--- src/rtl/alu_pkg.sv ---
// Shared encodings for the handshaked ALU: opcode values and control FSM states.
package alu_pkg;

    localparam logic [3:0] OP_ADD  = 4'd0;
    localparam logic [3:0] OP_SUB  = 4'd1;
    localparam logic [3:0] OP_AND  = 4'd2;
    localparam logic [3:0] OP_OR   = 4'd3;
    localparam logic [3:0] OP_XOR  = 4'd4;
    localparam logic [3:0] OP_NOT  = 4'd5;
    localparam logic [3:0] OP_SLL  = 4'd6;
    localparam logic [3:0] OP_SRL  = 4'd7;
    localparam logic [3:0] OP_SRA  = 4'd8;
    localparam logic [3:0] OP_SLT  = 4'd9;
    localparam logic [3:0] OP_SLTU = 4'd10;
    localparam logic [3:0] OP_PASS = 4'd11;
    localparam logic [3:0] OP_MUL  = 4'd12;

    typedef enum logic [1:0] {
        ST_IDLE = 2'd0,
        ST_MUL  = 2'd1,
        ST_DONE = 2'd2
    } alu_state_e;

endpackage

--- src/rtl/alu_mul_seq.sv ---
// Iterative shift-add multiplier: one multiplier bit per cycle, full 2*WIDTH product.
// Bit 0 is folded in on the start edge so the last bit is consumed WIDTH-1 cycles later.
module alu_mul_seq #(
    parameter int unsigned WIDTH = 8
) (
    input  logic               clk_i,
    input  logic               rst_ni,   // synchronous, active-low
    input  logic               start_i,
    input  logic [WIDTH-1:0]   a_i,
    input  logic [WIDTH-1:0]   b_i,
    output logic               done_o,   // high during the cycle the final bit is consumed
    output logic [2*WIDTH-1:0] product_o
);
    localparam int unsigned CW = $clog2(WIDTH);
    localparam logic [CW-1:0] LastCnt = CW'(WIDTH - 1);

    logic [2*WIDTH-1:0] mcand_q;
    logic [2*WIDTH-1:0] acc_q;
    logic [WIDTH-1:0]   mplier_q;
    logic [CW-1:0]      cnt_q;
    logic               busy_q;

    // Load operands on start, then accumulate one shifted partial product per cycle
    always_ff @(posedge clk_i) begin
        if (!rst_ni) begin
            mcand_q  <= '0;
            acc_q    <= '0;
            mplier_q <= '0;
            cnt_q    <= '0;
            busy_q   <= 1'b0;
        end else if (start_i) begin
            mcand_q  <= {{(WIDTH - 1){1'b0}}, a_i, 1'b0};
            acc_q    <= b_i[0] ? {{WIDTH{1'b0}}, a_i} : '0;
            mplier_q <= b_i >> 1;
            cnt_q    <= CW'(1);
            busy_q   <= 1'b1;
        end else if (busy_q) begin
            if (mplier_q[0]) begin
                acc_q <= acc_q + mcand_q;
            end
            mcand_q  <= mcand_q << 1;
            mplier_q <= mplier_q >> 1;
            cnt_q    <= cnt_q + CW'(1);
            if (cnt_q == LastCnt) begin
                busy_q <= 1'b0;
            end
        end
    end

    assign done_o    = busy_q && (cnt_q == LastCnt);
    assign product_o = acc_q;

endmodule

--- src/rtl/alu_pipe.sv ---
// Handshaked ALU: single-cycle ops load the output register on accept; MUL runs through
// a sequential multiplier under a small FSM. Output register stalls under backpressure.
module alu_pipe
    import alu_pkg::*;
#(
    parameter int unsigned WIDTH  = 8,
    parameter bit          MUL_EN = 1'b1
) (
    input  logic             clk,
    input  logic             rst_n,
    input  logic             in_valid_i,
    output logic             in_ready_o,
    input  logic [3:0]       opcode_i,
    input  logic [WIDTH-1:0] a_i,
    input  logic [WIDTH-1:0] b_i,
    output logic             out_valid_o,
    input  logic             out_ready_i,
    output logic [WIDTH-1:0] z_o,
    output logic             zero_o,
    output logic             neg_o,
    output logic             carry_o,
    output logic             ovrflw_o,
    output logic             err_o
);
    localparam int unsigned SHW = $clog2(WIDTH);

    alu_state_e state_q;

    logic             out_valid_q;
    logic [WIDTH-1:0] z_q;
    logic             zero_q, neg_q, carry_q, ovrflw_q, err_q;

    logic             accept, is_mul, out_free, load_single, load_mul, mul_done;
    logic [2*WIDTH-1:0] mul_prod;

    logic [WIDTH:0]   sum, diff;
    logic [SHW-1:0]   shamt;
    logic [WIDTH-1:0] res_z, ld_z;
    logic             res_c, res_v, res_e;
    logic             ld_c, ld_v, ld_e;

    assign is_mul      = MUL_EN && (opcode_i == OP_MUL);
    assign out_free    = !out_valid_q || out_ready_i;
    assign in_ready_o  = (state_q == ST_IDLE) && out_free;
    assign accept      = in_valid_i && in_ready_o;
    assign load_single = accept && !is_mul;
    assign load_mul    = (state_q == ST_DONE) && out_free;

    alu_mul_seq #(
        .WIDTH (WIDTH)
    ) u_mul (
        .clk_i     (clk),
        .rst_ni    (rst_n),
        .start_i   (accept && is_mul),
        .a_i       (a_i),
        .b_i       (b_i),
        .done_o    (mul_done),
        .product_o (mul_prod)
    );

    // Single-cycle datapath; arithmetic carried on WIDTH+1 bits for carry/borrow
    always_comb begin
        sum   = {1'b0, a_i} + {1'b0, b_i};
        diff  = {1'b0, a_i} - {1'b0, b_i};
        shamt = b_i[SHW-1:0];
        res_z = '0;
        res_c = 1'b0;
        res_v = 1'b0;
        res_e = 1'b0;
        case (opcode_i)
            OP_ADD: begin
                res_z = sum[WIDTH-1:0];
                res_c = sum[WIDTH];
                res_v = (a_i[WIDTH-1] == b_i[WIDTH-1]) && (sum[WIDTH-1] != a_i[WIDTH-1]);
            end
            OP_SUB: begin
                res_z = diff[WIDTH-1:0];
                res_c = diff[WIDTH];
                res_v = (a_i[WIDTH-1] != b_i[WIDTH-1]) && (diff[WIDTH-1] != a_i[WIDTH-1]);
            end
            OP_AND:  res_z = a_i & b_i;
            OP_OR:   res_z = a_i | b_i;
            OP_XOR:  res_z = a_i ^ b_i;
            OP_NOT:  res_z = ~a_i;
            OP_SLL:  res_z = a_i << shamt;
            OP_SRL:  res_z = a_i >> shamt;
            OP_SRA:  res_z = $signed(a_i) >>> shamt;
            OP_SLT:  res_z = {{(WIDTH - 1){1'b0}}, ($signed(a_i) < $signed(b_i))};
            OP_SLTU: res_z = {{(WIDTH - 1){1'b0}}, (a_i < b_i)};
            OP_PASS: res_z = b_i;
            // MUL only reaches here when disabled; it is then illegal like 13-15
            default: res_e = 1'b1;
        endcase
    end

    // Select what the output register captures: finished product or single-cycle result
    always_comb begin
        ld_z = res_z;
        ld_c = res_c;
        ld_v = res_v;
        ld_e = res_e;
        if (load_mul) begin
            ld_z = mul_prod[WIDTH-1:0];
            ld_c = 1'b0;
            ld_v = |mul_prod[2*WIDTH-1:WIDTH];
            ld_e = 1'b0;
        end
    end

    // Control FSM and output register; a new load wins over a consumer pop
    always_ff @(posedge clk) begin
        if (!rst_n) begin
            state_q     <= ST_IDLE;
            out_valid_q <= 1'b0;
            z_q         <= '0;
            zero_q      <= 1'b0;
            neg_q       <= 1'b0;
            carry_q     <= 1'b0;
            ovrflw_q    <= 1'b0;
            err_q       <= 1'b0;
        end else begin
            case (state_q)
                ST_IDLE: if (accept && is_mul) state_q <= ST_MUL;
                ST_MUL:  if (mul_done) state_q <= ST_DONE;
                ST_DONE: if (out_free) state_q <= ST_IDLE;
                default: state_q <= ST_IDLE;
            endcase
            if (load_single || load_mul) begin
                out_valid_q <= 1'b1;
                z_q         <= ld_z;
                zero_q      <= (ld_z == '0);
                neg_q       <= ld_z[WIDTH-1];
                carry_q     <= ld_c;
                ovrflw_q    <= ld_v;
                err_q       <= ld_e;
            end else if (out_ready_i) begin
                out_valid_q <= 1'b0;
            end
        end
    end

    assign out_valid_o = out_valid_q;
    assign z_o         = z_q;
    assign zero_o      = zero_q;
    assign neg_o       = neg_q;
    assign carry_o     = carry_q;
    assign ovrflw_o    = ovrflw_q;
    assign err_o       = err_q;

endmodule

--- config.mk ---
export PLATFORM = asap7
export DESIGN_NAME = alu_pipe
export DESIGN_NICKNAME = d
export VERILOG_FILES = /design/src/rtl/alu_pkg.sv /design/src/rtl/alu_mul_seq.sv /design/src/rtl/alu_pipe.sv
export SDC_FILE = /design/constraint.sdc
export NUM_CORES = 1
export LEC_CHECK = 0
export BUFFER_PORTS_ARGS = -buffer_cell BUFx2_ASAP7_75t_R
export CORE_ASPECT_RATIO = 1.4
export CORE_MARGIN = 1.5
export CORE_UTILIZATION = 35
export CORNER = TC
export CTS_CLUSTER_SIZE = 12
export DETAILED_ROUTE_END_ITERATION = 6
export PLACE_DENSITY = 0.59
export SLEW_MARGIN = 20
export SYNTH_ARGS = -nofsm -noshare
export SYNTH_HDL_FRONTEND = slang
export SYNTH_HIERARCHICAL = 1
export SYNTH_MINIMUM_KEEP_SIZE = 0
export SYNTH_SLANG_ARGS = --single-unit
--- constraint.sdc ---
# times in ps, capacitances in fF
create_clock -name clk -period 530 [get_ports clk]
set_input_delay 0 -clock clk [delete_from_list [all_inputs] [get_ports clk]]
set_output_delay 0 -clock clk [all_outputs]
set_load 1 [all_outputs]
Word-level counts from Yosys, hierarchy flattened
Cells that the tools add are included.

word-level totals
  logic and storage cells = 101
  register bits = 58
  output and inout port bits = 15

cells by class
  mux-type cells = 27
  reductions and logical operators = 23
  $lt $le $gt $ge = 2
  equality and inequality tests = 22
  bitwise logic cells = 5
  add/subtract/negate cells = 4
  shift-type cells = 3

operators with widths
  kind                                                 count
  case mux 8 bit (12 select lines)                     1
  2-to-1 mux 16 bit                                    3
  equality test 4 bit, second input constant           5
  2-to-1 mux 9 bit                                     2
  adder 16 bit                                         1
  equality test 4 x 3 -> 1 bit, second input constant  4
  less-than comparator 8 bit                           2
  2-to-1 mux 8 bit                                     2
  2-to-1 mux 7 bit                                     2
  OR reduction 12 bit                                  1
  2-to-1 mux 1 bit                                     11
  adder 8 x 8 -> 9 bit                                 1
  subtractor 8 x 8 -> 9 bit                            1
  AND 8 bit                                            1
  equality test 4 x 2 -> 1 bit, second input constant  2
  logical AND 1 bit                                    8
  zero test 8 bit                                      1
  inverter 8 bit                                       1
  bitwise OR 8 bit                                     1
  OR reduction 8 bit                                   1
  << shifter 8 x 3 -> 8 bit                            1
  >> shifter 8 x 3 -> 8 bit                            1
  >>> shifter 8 x 3 -> 8 bit                           1
  XOR 8 bit                                            1
  other kinds (21)                                     31

Longest topological paths before layout
Gate-level depths: netlist of run 1.

  depth after elaboration = 7
  depth in mapped cells = 16
  mapped depth without buffers = 15

By module
Netlist of run 1, hierarchy kept.

modules (own cells, without submodules)
  module       instances  cells an instance  area each (um2)
  alu_pipe     1          404                42.851
  alu_mul_seq  1          345                42.136

Worst setup path after synthesis of run 1
Ideal clock, no wire load.

  path kind = input-to-reg
  start = input port a_i[2]
  end = register zero_q (netlist: zero_o)
  library setup time = 20.5 ps
  stages = 14
  path slack = 80.3 ps
  required time = 509.5 ps
  path buffers = 1
  data arrival time = 429.2 ps
  path through = BUFx2 > INVx1 > AO221x1 > AO32x1 > NAND2x1 > MAJx2 > AO21x1 > FAx1 > OA222x2 > AND5x1 > AND4x1 > AO21x1 > AND5x1 > AO33x2

on the way
  word-level cells in the longest chain between the ends = 4
  elaborated cells between the ends (all ways) = 14
  those cells by class = 2 x add/sub; 2 x order compare; 3 x shift; 2 x mux; 4 x bitwise; 1 x reduce/logical

ends and longest elaborated chain
  what                                                     line             text
  start, declared                                          alu_pipe.sv:14   input logic [WIDTH-1:0] a_i,
  subtractor 8 x 8 -> 9 bit, or another cell as far along  alu_pipe.sv:64   diff = {1'b0, a_i} - {1'b0, b_i};
  case mux 8 bit (12 select lines) (*)                     alu_pipe.sv:70   case (opcode_i)
  2-to-1 mux 8 bit (*)                                     alu_pipe.sv:102  if (load_mul) begin
  zero test 8 bit (*)                                      alu_pipe.sv:131  zero_q <= (ld_z == '0);
  end signal, assigned                                     alu_pipe.sv:131
  end, declared                                            alu_pipe.sv:31   logic zero_q, neg_q, carry_q, ovrflw_q, err_q;

Every way passes the cells marked *; elsewhere a longest branch is shown, timed or not.
A chain may end at the register's enable or synchronous reset.

Worst setup path after layout of run 1
  start = input port a_i[0]
  end = register zero_q (netlist: zero_o)

The elaborated chain is that of the path after synthesis.

==> metrics.md, run 1 <==
| Metric | Value |
|---|---|
| Min cycle time layout | `418 ps` |
| Chip Height | `21.4 um` |
| DP Wirelength | `1690 um` |
| Clock Power Share | `30.7%` |
| # nets final | `790` |
| Clock Latency Late Sink | `63 ps` |
| Clock Sink Count | `57` |
| Syn Nets | `778` |
| Largest net degree at the start of global routing | `46` |
| Sw Ratio | `31.9%` |
| Post-synthesis compound-gate area fraction | `31.9%` |
| CP max FO | `7` |
| Seq/Total Area, Yosys | `19.6%` |
| Yosys reg bits | `57` |
| Drt total wl | `2270 um` |
| Syn_area_per_cell | `0.113 um^2` |
| Hold Path Class | `primary input to flip-flop` |
| Top cells by area, synth | `DFFHQNx1 (20%), OA211x2 (8.1%), NAND2x1 (5.6%), OA21x2 (5.0%), BUFx2 (5.0%)` |
| DRT iter0 DRCs | `224` |
| Total GRT Usage | `7.79%` |
| Vias in the first global route | `6,452` |
| Yosys warns | `33` |
| Lkg Pwr | `0.0835 uW` |
| Wire length on M2 | `825 um` |
| I/O Buffers | `38` |
| # DRC | `0` |
| CTS H-tree lvls | `3` |
| GPL Wtd Cong | `0.563` |
| Synth top area share | `19.6%` |
| Crit path kind | `primary input to flip-flop` |
| CTS tree | `built` |
| Mapped cell area | `85.0 um^2` |
| Num CTS Buffers | `9` |
| First-pass DRT Iterations | `4` |
| Post-route clock period utilization | `78.9%` |
| Multi-input logic area | `60.0 um^2` |
| Rows | `67` |
| Flop pwr share | `39.6%` |
| Pre-CTS setup slack | `62.9 ps` |
| Cell Area, Placed | `87.8 um^2` |
| FF-to-FF path depth | `8` |
| CP required | `579 ps` |
| Register area | `16.6 um^2` |
| Cells after synthesis | `749` |
| Count of different cell masters after synthesis | `44` |
| Logic pwr share | `29.7%` |
| Switch Pwr | `110 uW` |
| Final Hold Vio Count | `0` |
| Worst path arrival time | `467 ps` |
| Clk buf depth | `2` |
| CTS resizes | `0` |
| Slew of the pin with the lowest slew margin | `188 ps` |
| Die W | `16.2 um` |
| Clock transition at path regs | `20 ps` |
| Critical Path End | `zero_o` |
| Largest family of logic cells by synthesized area | `compound AO/OA/AOI/OAI gates` |
| Setup crit start kind | `primary input` |
| I/O Pins | `39` |
| Drt wl/cell | `2.52 um` |
| Worst vdd ir | `1250 uV` |
| Flop2flop setup slack | `167 ps` |
| Xor and xnor area share after synthesis | `6.43%` |
| Final setup margin | `112 ps` |
| CTS root buf | `BUFx4` |
| RSZ-0062 raised after global routing | `no` |
| Via count | `7,040` |
| Slew margin rel. | `41.2%` |
| Crit path capture type | `flip-flop` |
| Max Clock Skew | `4.90 ps` |
| Pwr dens | `3790 nW/um^2` |
| Core Region | `237 um^2` |
| Routed M4 length | `140 um` |
| First-pass GRT wire length | `3470 um` |
| Initial Utilization | `35.8%` |
| GRT Residual Overflow | `0` |
| Fmax | `2390 MHz` |
| P_int | `234 uW` |
| Setup-failing EPs final | `0` |
| Area leader, netlist | `DFFHQNx1` |
| Fillers | `1,253` |
| Post-synthesis async set-or-reset flop share | `0%` |
| Antenna Violating Nets Remaining | `0` |
| Final Cell Area | `90.7 um^2` |
| Syn-to-layout area delta | `6.72%` |
| Vias per inst | `7.82` |
| Critical path origin | `a_i[0]` |
| Share of layout cells above drive strength 1 | `41.0%` |
| Ys flop type | `DFFHQNx1` |
| Worst R2R End | `zero_o` |
| R2R Path Start | `out_valid_o` |
| MaxCap Viol Count | `0` |
| Max-slew violations | `0` |
| Simple-gate area share of the yosys netlist | `28.3%` |
| TNS Setup | `0 ps` |
| WL M3 | `1230 um` |
| Outcome | `finished clean` |
| Inserted Diodes | `0` |
| Adder-cell share of the synthesized area | `3.98%` |
| Die area | `347 um^2` |
[flip-flops by register name, indices dropped and copies added (netlist names)]
name / cells
u_mul/mplier_q: 7
carry_o: 1
out_valid_o: 1
zero_o: 1
u_mul/cnt_q: 3
err_o: 1
u_mul/busy_q: 1
u_mul/mcand_q: 15
z_o: 8
u_mul/product_o: 16
state_q: 2
ovrflw_o: 1
[cells in the mapped netlist (all sizes together), types with 18 or more instances]
library cell  number
AND2              43
AND3              26
AND4              21
AO21              40
BUF               63
DFFHQN            57
INV               82
MAJ               18
NAND2             54
NOR2              32
OA21              42
OA211             59
OR2               19
OR3               34
OR4               19
XNOR2             18
[logic make-up after synthesis]
family | after synthesis
AND/OR/NAND/NOR | 261
AO/OA/AOI/OAI | 229
buffers and inverters | 145
flip-flops | 57
XOR/XNOR | 34
adder cells (fa/ha/maj) | 23
[placed cells by master, fill, tap and decap left out, drive strengths merged, types with 18 or more instances in the layout]
cell type  count
OA21          42
NAND2         54
AND3          26
DFFHQN        57
OA211         59
BUF           77
AO21          40
MAJ           18
NOR2          32
OR3           34
AND2          43
OR4           19
XNOR2         18
INV           85
AND4          21
OR2           19
[what timing repair did]
action | 4_1_cts | 5_1_grt
endpoints found under the hold margin | 15 | 0
setup buffers | 0 | 0
hold buffers | 15 | 0
[metrics by stage]
step	utilization [%]	hold slack (ps)	power, uW	cells
global route	38.2	0.0896	353	900
detailed placement	37.0	42.0	241	869
global placement	37.0	42.7	241	869
CTS	38.2	0.453	345	900
floorplan	-	19.2	224	749
finish	38.2	4.58	344	900
[power by group through the flow]
stage	logic, uW	registers [uW]	clock network [uW]
floorplan	83.6	140	0
global placement	99.9	142	0
detailed placement	99.7	142	0
CTS	102	136	107
global route	106	136	111
finish	102	136	105
[worst min path at each step]
stage	end	from	depth (start not counted)	slack, ps
floorplan	out_valid_o	out_ready_i	2	19
global placement	out_valid_o	out_ready_i	3	43
detailed placement	out_valid_o	out_ready_i	3	42
CTS	u_mul/mcand_q[4]	a_i[3]	3	0.5
global route	u_mul/mcand_q[4]	a_i[3]	3	0.09
finish	u_mul/mcand_q[4]	a_i[3]	3	5
[routing by layer]
metal  track usage [%]  part of all wire (%)  vias to the layer above
M1                   -                     -                     2691
M5                2.44                   3.4                        0
M4                1.26                   6.2                       67
M3                17.7                    54                      361
M7                   0                     0                        -
M2                15.9                    36                     3921
M6                   0                     0                        0
[layout make-up]
cell class,count,share of cell area (%)
repair buffers,64,5.32
clock inverters,3,0.273
clock buffers,13,1.67
flip-flops and latches,57,18.3
well taps,134,4.31
inverters,82,3.97
multi-input cells,547,66.1
[worst max-delay path: stages]
cell     delay, ps
BUFx2           14
BUFx2           29
INVx1           29
AO21x1          33
AO32x1          33
NAND2x1         26
MAJx2           32
AO21x1          27
FAx1            39
OA222x2         39
AND5x1          42
AND4x1          31
AO21x1          20
AND5x1          40
AO33x2          29
Power figures use the tool's default switching activity.
==> run 2, diff against run 1 <==
==> constraint.sdc (replaced) <==
# times in ps, capacitances in fF
create_clock -name clk -period 410 [get_ports clk]
set_input_delay 0 -clock clk [delete_from_list [all_inputs] [get_ports clk]]
set_output_delay 0 -clock clk [all_outputs]
set_load 1 [all_outputs]
==> run 2 against run 1 <==
Wire length grew 0.31%; sequential cell count is the same; critical endpoint unchanged; setup slack got worse by 77 ps; sequential power rose by 29%; clock power rose by 43%; clock-buffer cell count unchanged; global-route usage rose by 0.058 points; die area stayed put.
==> metrics.md, run 2 (synthesis gave the netlist of run 1 again) <==
| Metric | Value |
|---|---|
| Wire length on M2 | `792 um (-4.0%)` |
| CP max stage cell | `FAx1` |
| # DRC | `0 (unchanged)` |
| Hold path start | `out_ready_i` |
| Outcome | `finished clean` |
| Clock Power Share | `32.2% (+1.5 points)` |
| CP Cell Sequence | `BUFx2, BUFx2, INVx1, AO21x1, AO32x1, NAND2x1, MAJx2, AO21x1, FAx1, OA222x2, AND5x1, AND4x1, AO21x1, AND5x1, AO33x2` |
| Post-route clock period utilization | `91.5%` |
| CP max FO | `3 (-4)` |
| RSZ-0062 raised after global routing | `no` |
| Chip Height | `21.4 um (unchanged)` |
| Vias per inst | `7.72 (-1.3%)` |
| Most used cell, CP | `AO21x1` |
| Routed M4 length | `161 um (+15%)` |
| Inserted Diodes | `0 (unchanged)` |
| DRT iter0 DRCs | `267 (+19%)` |
| Clk buf depth | `2 (unchanged)` |
| Most common cell after layout, fill and taps aside | `INVx1` |
| DP Wirelength | `1770 um (+4.6%)` |
| Worst vdd ir | `1660 uV (+33%)` |
| Final Hold Vio Count | `0 (unchanged)` |
| Clock Sink Count | `57 (unchanged)` |
| Die area | `347 um^2 (unchanged)` |
| Crit path max-delay family | `compound AO/OA/AOI/OAI gates` |
| Slew margin rel. | `48.5% (+7.3 points)` |
| Cell Area, Placed | `91.2 um^2 (+3.9%)` |
| Buf+Inv Stages, Crit Path | `3 (unchanged)` |
| Worst R2R End | `u_mul/product_o[14]` |
| CP required | `460 ps (-119 ps)` |
| R2R Path Start | `u_mul/product_o[4]` |
| GRT Residual Overflow | `0 (unchanged)` |
| Initial Utilization | `35.8% (unchanged)` |
| Min cycle time layout | `375 ps` |
| Worst Hold Depth | `5 (+2)` |
| Setup crit start kind | `primary input` |
| Worst path arrival time | `425 ps (-42 ps)` |
| Worst hold endpoint | `out_valid_o` |
| Fmax | `2660 MHz` |
| CTS tree | `built` |
| Switch Pwr | `143 uW (+30%)` |
| MaxCap Viol Count | `0 (unchanged)` |
| Syn-to-layout area delta | `10.3%` |
| Max Used Layer | `M5` |
| P_int | `322 uW (+37%)` |
| Max Clock Skew | `4.12 ps (-0.783 ps)` |
| CTS root buf | `BUFx4` |
| Lkg Pwr | `0.0880 uW (+5.4%)` |
| Share of layout cells above drive strength 1 | `43.6% (+2.6 points)` |
| CTS H-tree lvls | `3 (unchanged)` |
| Via count | `7,178 (+2.0%)` |
| Delay of the slowest cell on the worst path | `41 ps (about the same)` |
| Logic pwr share | `29.8% (about the same)` |
| Largest net degree at the start of global routing | `46 (unchanged)` |
| Min Hold Slack | `4.42 ps (-0.158 ps)` |
| Post-CTS setup buffer count | `0 (unchanged)` |
| First-pass GRT wire length | `3470 um (+0.12%)` |
| Num CTS Buffers | `9 (unchanged)` |
| Final Cell Area | `93.7 um^2 (+3.3%)` |
| Register area | `16.6 um^2 (unchanged)` |
| Max FFs per register | `16 (unchanged)` |
| Max-slew violations | `0 (unchanged)` |
| CTS resizes | `0 (unchanged)` |
| Most frequent cells in the layout | `INVx1 (78), OA211x2 (59), DFFHQNx1 (57), NAND2x1 (54), BUFx3 (49)` |
| Antenna Violating Nets Remaining | `0 (unchanged)` |
| Rows | `67 (unchanged)` |
| Drt total wl | `2280 um (+0.31%)` |
| Core Region | `237 um^2 (unchanged)` |
| Fillers | `1,280 (+2.2%)` |
| I/O Pins | `39 (unchanged)` |
| Vias in the first global route | `6,419 (-0.51%)` |
| Crit path capture type | `flip-flop` |
| Flop pwr share | `37.9% (-1.7 points)` |
| Crit path kind | `primary input to flip-flop` |
| Clock transition at path regs | `22 ps (+2 ps)` |
| Setup-failing EPs final | `0 (unchanged)` |
| # nets final | `820 (+3.8%)` |
| Sw Ratio | `30.7% (-1.2 points)` |
| Number of cells after detailed placement | `907 (+4.4%)` |
| FF-to-FF path depth | `7 (-1)` |
| Total GRT Usage | `7.84% (+0.058 points)` |
| Clock Latency Late Sink | `63 ps (about the same)` |
| Flop2flop setup slack | `56 ps (-110 ps)` |
| Slew of the pin with the lowest slew margin | `165 ps (-23.4 ps)` |
| GPL Wtd Cong | `0.590 (+4.7%)` |
| Multi-input logic area | `60.0 um^2 (unchanged)` |
| Pwr dens | `4950 nW/um^2 (+31%)` |
| Fin cells | `930 (+3.3%)` |
| Die W | `16.2 um (unchanged)` |
| I/O Buffers | `38 (unchanged)` |
| First-pass DRT Iterations | `4 (unchanged)` |
| Hold Path Class | `primary input to flip-flop` |
| Drt wl/cell | `2.45 um (-2.9%)` |
| WL M3 | `1240 um (+1.1%)` |
==> run 2: cell type report <==
| cell class | instances | area share (%) |
|---|---|---|
| multi-input cells | 547 | 64.0 |
| flip-flops and latches | 57 | 17.7 |
| repair buffers | 94 | 8.07 |
| well taps | 134 | 4.17 |
| inverters | 82 | 3.92 |
| clock buffers | 13 | 1.87 |
| clock inverters | 3 | 0.233 |
==> run 2: stage by stage <==
stage                     utilization (%)  TNS, ps  total power [uW]  setup WS, ps
after floorplan                         -    -7.59               291         -7.59
after global placement               38.4    -31.5               320         -25.0
after detailed placement             38.4    -36.3               320         -27.4
after CTS                            39.5        0               464          34.0
after global routing                 39.5        0               476          22.3
final                                39.5        0               464          34.7
==> run 2: worst max-delay path by stage <==
stage	from	end	slack [ps]	depth (start not counted)
finish	a_i[0]	zero_o	35	15
global route	a_i[0]	zero_o	22	15
CTS	a_i[0]	zero_o	34	15
detailed placement	a_i[4]	zero_o	-27	14
global placement	a_i[4]	zero_o	-25	14
floorplan	b_i[1]	zero_o	-8	14
==> run 2: repair_timing <==
| item | CTS | global route |
|---|---|---|
| setup endpoints to repair | 0 | 0 |
| endpoints found under the hold margin | 7 | 0 |
| hold buffers | 7 | 0 |
==> run 2: per-layer routing <==
metal	vias to the layer above	GRT usage (%)
M6	0	0
M5	0	2.39
M7	-	0
M2	3915	15.8
M4	79	1.38
M3	432	18.0
M1	2752	-
==> run 2: power groups by stage <==
stage | clock (uW) | combinational (uW) | sequential (uW)
CTS | 150 | 138 | 176
detailed placement | 0 | 137 | 183
global placement | 0 | 137 | 183
floorplan | 0 | 110 | 181
finish | 150 | 138 | 176
global route | 155 | 144 | 176
==> run 2: worst register-to-register path, stage by stage, from the launching register on <==
cell and delay (ps):
DFFHQNx1 73, XNOR2x2 46, OR5x1 60, AO31x2 35
OA211x2 42, OR3x1 35, AOI211x1 19, OA31x2 31
==> run 3, diff against run 2 <==
--- a/config.mk
+++ b/config.mk
@@ -7,12 +7,10 @@
 export LEC_CHECK = 0
 export BUFFER_PORTS_ARGS = -buffer_cell BUFx2_ASAP7_75t_R
 export CORE_ASPECT_RATIO = 1.4
-export CORE_MARGIN = 1.5
 export CORE_UTILIZATION = 35
 export CORNER = TC
 export CTS_CLUSTER_SIZE = 12
 export DETAILED_ROUTE_END_ITERATION = 6
-export PLACE_DENSITY = 0.59
 export SLEW_MARGIN = 20
 export SYNTH_ARGS = -nofsm -noshare
 export SYNTH_HDL_FRONTEND = slang
==> run 3 against run 2 <==
Critical path depth unchanged; sequential power about the same; total power up 7.6%; combinational power about the same; sequential share of layout area about the same; first-iteration DRC count down 23%; largest cell class unchanged.
==> metrics.md, run 3 (synthesis gave the netlist of run 1 again) <==
| Metric | Value |
|---|---|
| Die area | `310 um^2 (-11%)` |
| Largest net degree at the start of global routing | `46 (unchanged)` |
| DRT iter0 DRCs | `206 (-23%)` |
| Via count | `7,200 (+0.31%)` |
| Initial Utilization | `35.8% (unchanged)` |
| Drt total wl | `2220 um (-2.6%)` |
| Max FFs per register | `16 (unchanged)` |
| Core Region | `237 um^2 (unchanged)` |
| CTS tree | `built` |
| Number of cells after detailed placement | `900 (-0.77%)` |
| Antenna Violating Nets Remaining | `0 (unchanged)` |
| Crit path capture type | `flip-flop` |
| Crit path kind | `primary input to flip-flop` |
| Max Clock Skew | `3.84 ps (-0.272 ps)` |
| Chip Height | `20.4 um (-4.7%)` |
| CTS H-tree lvls | `3 (unchanged)` |
| I/O Pins | `39 (unchanged)` |
| Syn-to-layout area delta | `10.3% (about the same)` |
| Hold Path Class | `primary input to flip-flop` |
| DP Wirelength | `1700 um (-4.2%)` |
| RSZ-0062 raised after global routing | `no` |
| CTS root buf | `BUFx4` |
| Clock Latency Late Sink | `62 ps (about the same)` |
| Total power | `499 uW (+7.6%)` |
| Rows | `67 (unchanged)` |
| Clock transition at path regs | `22 ps (about the same)` |
| CP max FO | `6 (+3)` |
| Min Hold Slack | `2.70 ps (-1.72 ps)` |
| CP required | `459 ps (about the same)` |
| Vias per inst | `7.79 (+0.96%)` |
| MaxCap Viol Count | `0 (unchanged)` |
| Most frequent cells in the layout | `INVx1 (78), OA211x2 (59), DFFHQNx1 (57), NAND2x1 (54), BUFx2 (46)` |
| Slew of the pin with the lowest slew margin | `187 ps (+22.5 ps)` |
| Min cycle time layout | `394 ps (+18.7 ps)` |
| Post-route clock period utilization | `96.1% (+4.6 points)` |
| Fin cells | `924 (-0.65%)` |
| Die W | `15.2 um (-6.2%)` |
| Outcome | `finished clean` |
| # DRC | `0 (unchanged)` |
| Vias in the first global route | `6,282 (-2.1%)` |
| Post-layout util | `39.5% (about the same)` |
| Max-slew violations | `0 (unchanged)` |
| Setup-failing EPs final | `0 (unchanged)` |
| Critical path origin | `a_i[0]` |
| I/O Buffers | `38 (unchanged)` |
| Fillers | `1,235 (-3.5%)` |
| Pwr dens | `5330 nW/um^2 (+7.5%)` |
| GRT Residual Overflow | `0 (unchanged)` |
| Setup crit start kind | `primary input` |
| Most common cell after layout, fill and taps aside | `INVx1` |
| GPL Wtd Cong | `0.579 (-1.9%)` |
| R2R Path Start | `u_mul/mcand_q[3]` |
| Worst path arrival time | `443 ps (+18 ps)` |
| Total GRT Usage | `8.61% (+0.77 points)` |
| Worst vdd ir | `1880 uV (+14%)` |
| Cts hold-fix bufs | `7 (unchanged)` |
| Clk buf depth | `2 (unchanged)` |
| First-pass GRT wire length | `3370 um (-2.9%)` |
| Num CTS Buffers | `9 (unchanged)` |
| Inserted Diodes | `0 (unchanged)` |
| Post-CTS setup buffer count | `0 (unchanged)` |
| Fmax | `2540 MHz (-4.7%)` |
| Hold path start | `a_i[1]` |
| Share of layout cells above drive strength 1 | `43.2% (-0.43 points)` |
| Drt wl/cell | `2.40 um (-2.0%)` |
| Lkg Pwr | `0.0881 uW (+0.12%)` |
| Slew margin rel. | `41.5% (-7.0 points)` |
| First-pass DRT Iterations | `4 (unchanged)` |
| CTS resizes | `0 (unchanged)` |
| # nets final | `814 (-0.73%)` |
| Final Hold Vio Count | `0 (unchanged)` |
| Clock Sink Count | `57 (unchanged)` |
==> run 3: critical path, stage by stage <==
cell and delay [ps]:
BUFx2 14, BUFx2 19, INVx1 22, AO21x1 34, AO32x1 36, NAND2x1 16
MAJx2 31, AO21x1 30, FAx1 42, OA222x2 40, AND5x1 40, AND4x1 31
AO21x1 19, AND5x1 37, AO33x2 30
==> run 3: final timing paths <==
| check | to | slack, ps | cells after the start |
|---|---|---|---|
| setup / recovery | zero_o | 16 | 15 |
| hold / removal | u_mul/mcand_q[2] | 3 | 4 |
| setup reg to reg | u_mul/product_o[14] | 60 | 7 |
| hold reg to reg | z_o[3] | 67 | 2 |
==> run 3: final cells by class <==
cell class | instances | area, um^2 | share of cell area (%)
Multi-Input combinational cell | 547 | 60.0 | 64.0
Clock buffer | 12 | 2.23 | 2.38
Timing Repair Buffer | 88 | 7.03 | 7.50
Sequential cell | 57 | 16.6 | 17.7
Clock inverter | 4 | 0.292 | 0.311
Inverter | 82 | 3.67 | 3.92
Tap cell | 134 | 3.91 | 4.17
==> run 3: layer usage <==
metal	global-route usage [%]	vias up	routed length (um)
M1	-	2740	-
M2	17.5	4026	800
M3	20.4	390	1230
M4	1.56	44	150
M5	1.59	0	38
M6	0	0	0
M7	0	-	0
==> run 3: per-stage QoR <==
step	setup slack, ps	instance area (um^2)	setup TNS [ps]
global route	11.0	93.7	0
finish	16.1	93.7	0
floorplan	-7.59	85.5	-7.59
detailed placement	-35.5	90.6	-46.6
global placement	-31.6	90.6	-37.2
CTS	36.2	93.7	0
==> run 3: power breakdown <==
| part | leakage, uW | total [uW] | internal, uW | switching (uW) |
|---|---|---|---|---|
| registers | 0.0126 | 176 | 171 | 4.96 |
| logic | 0.0721 | 137 | 66.2 | 71.1 |
| clock network | 0.00353 | 186 | 116 | 70.0 |
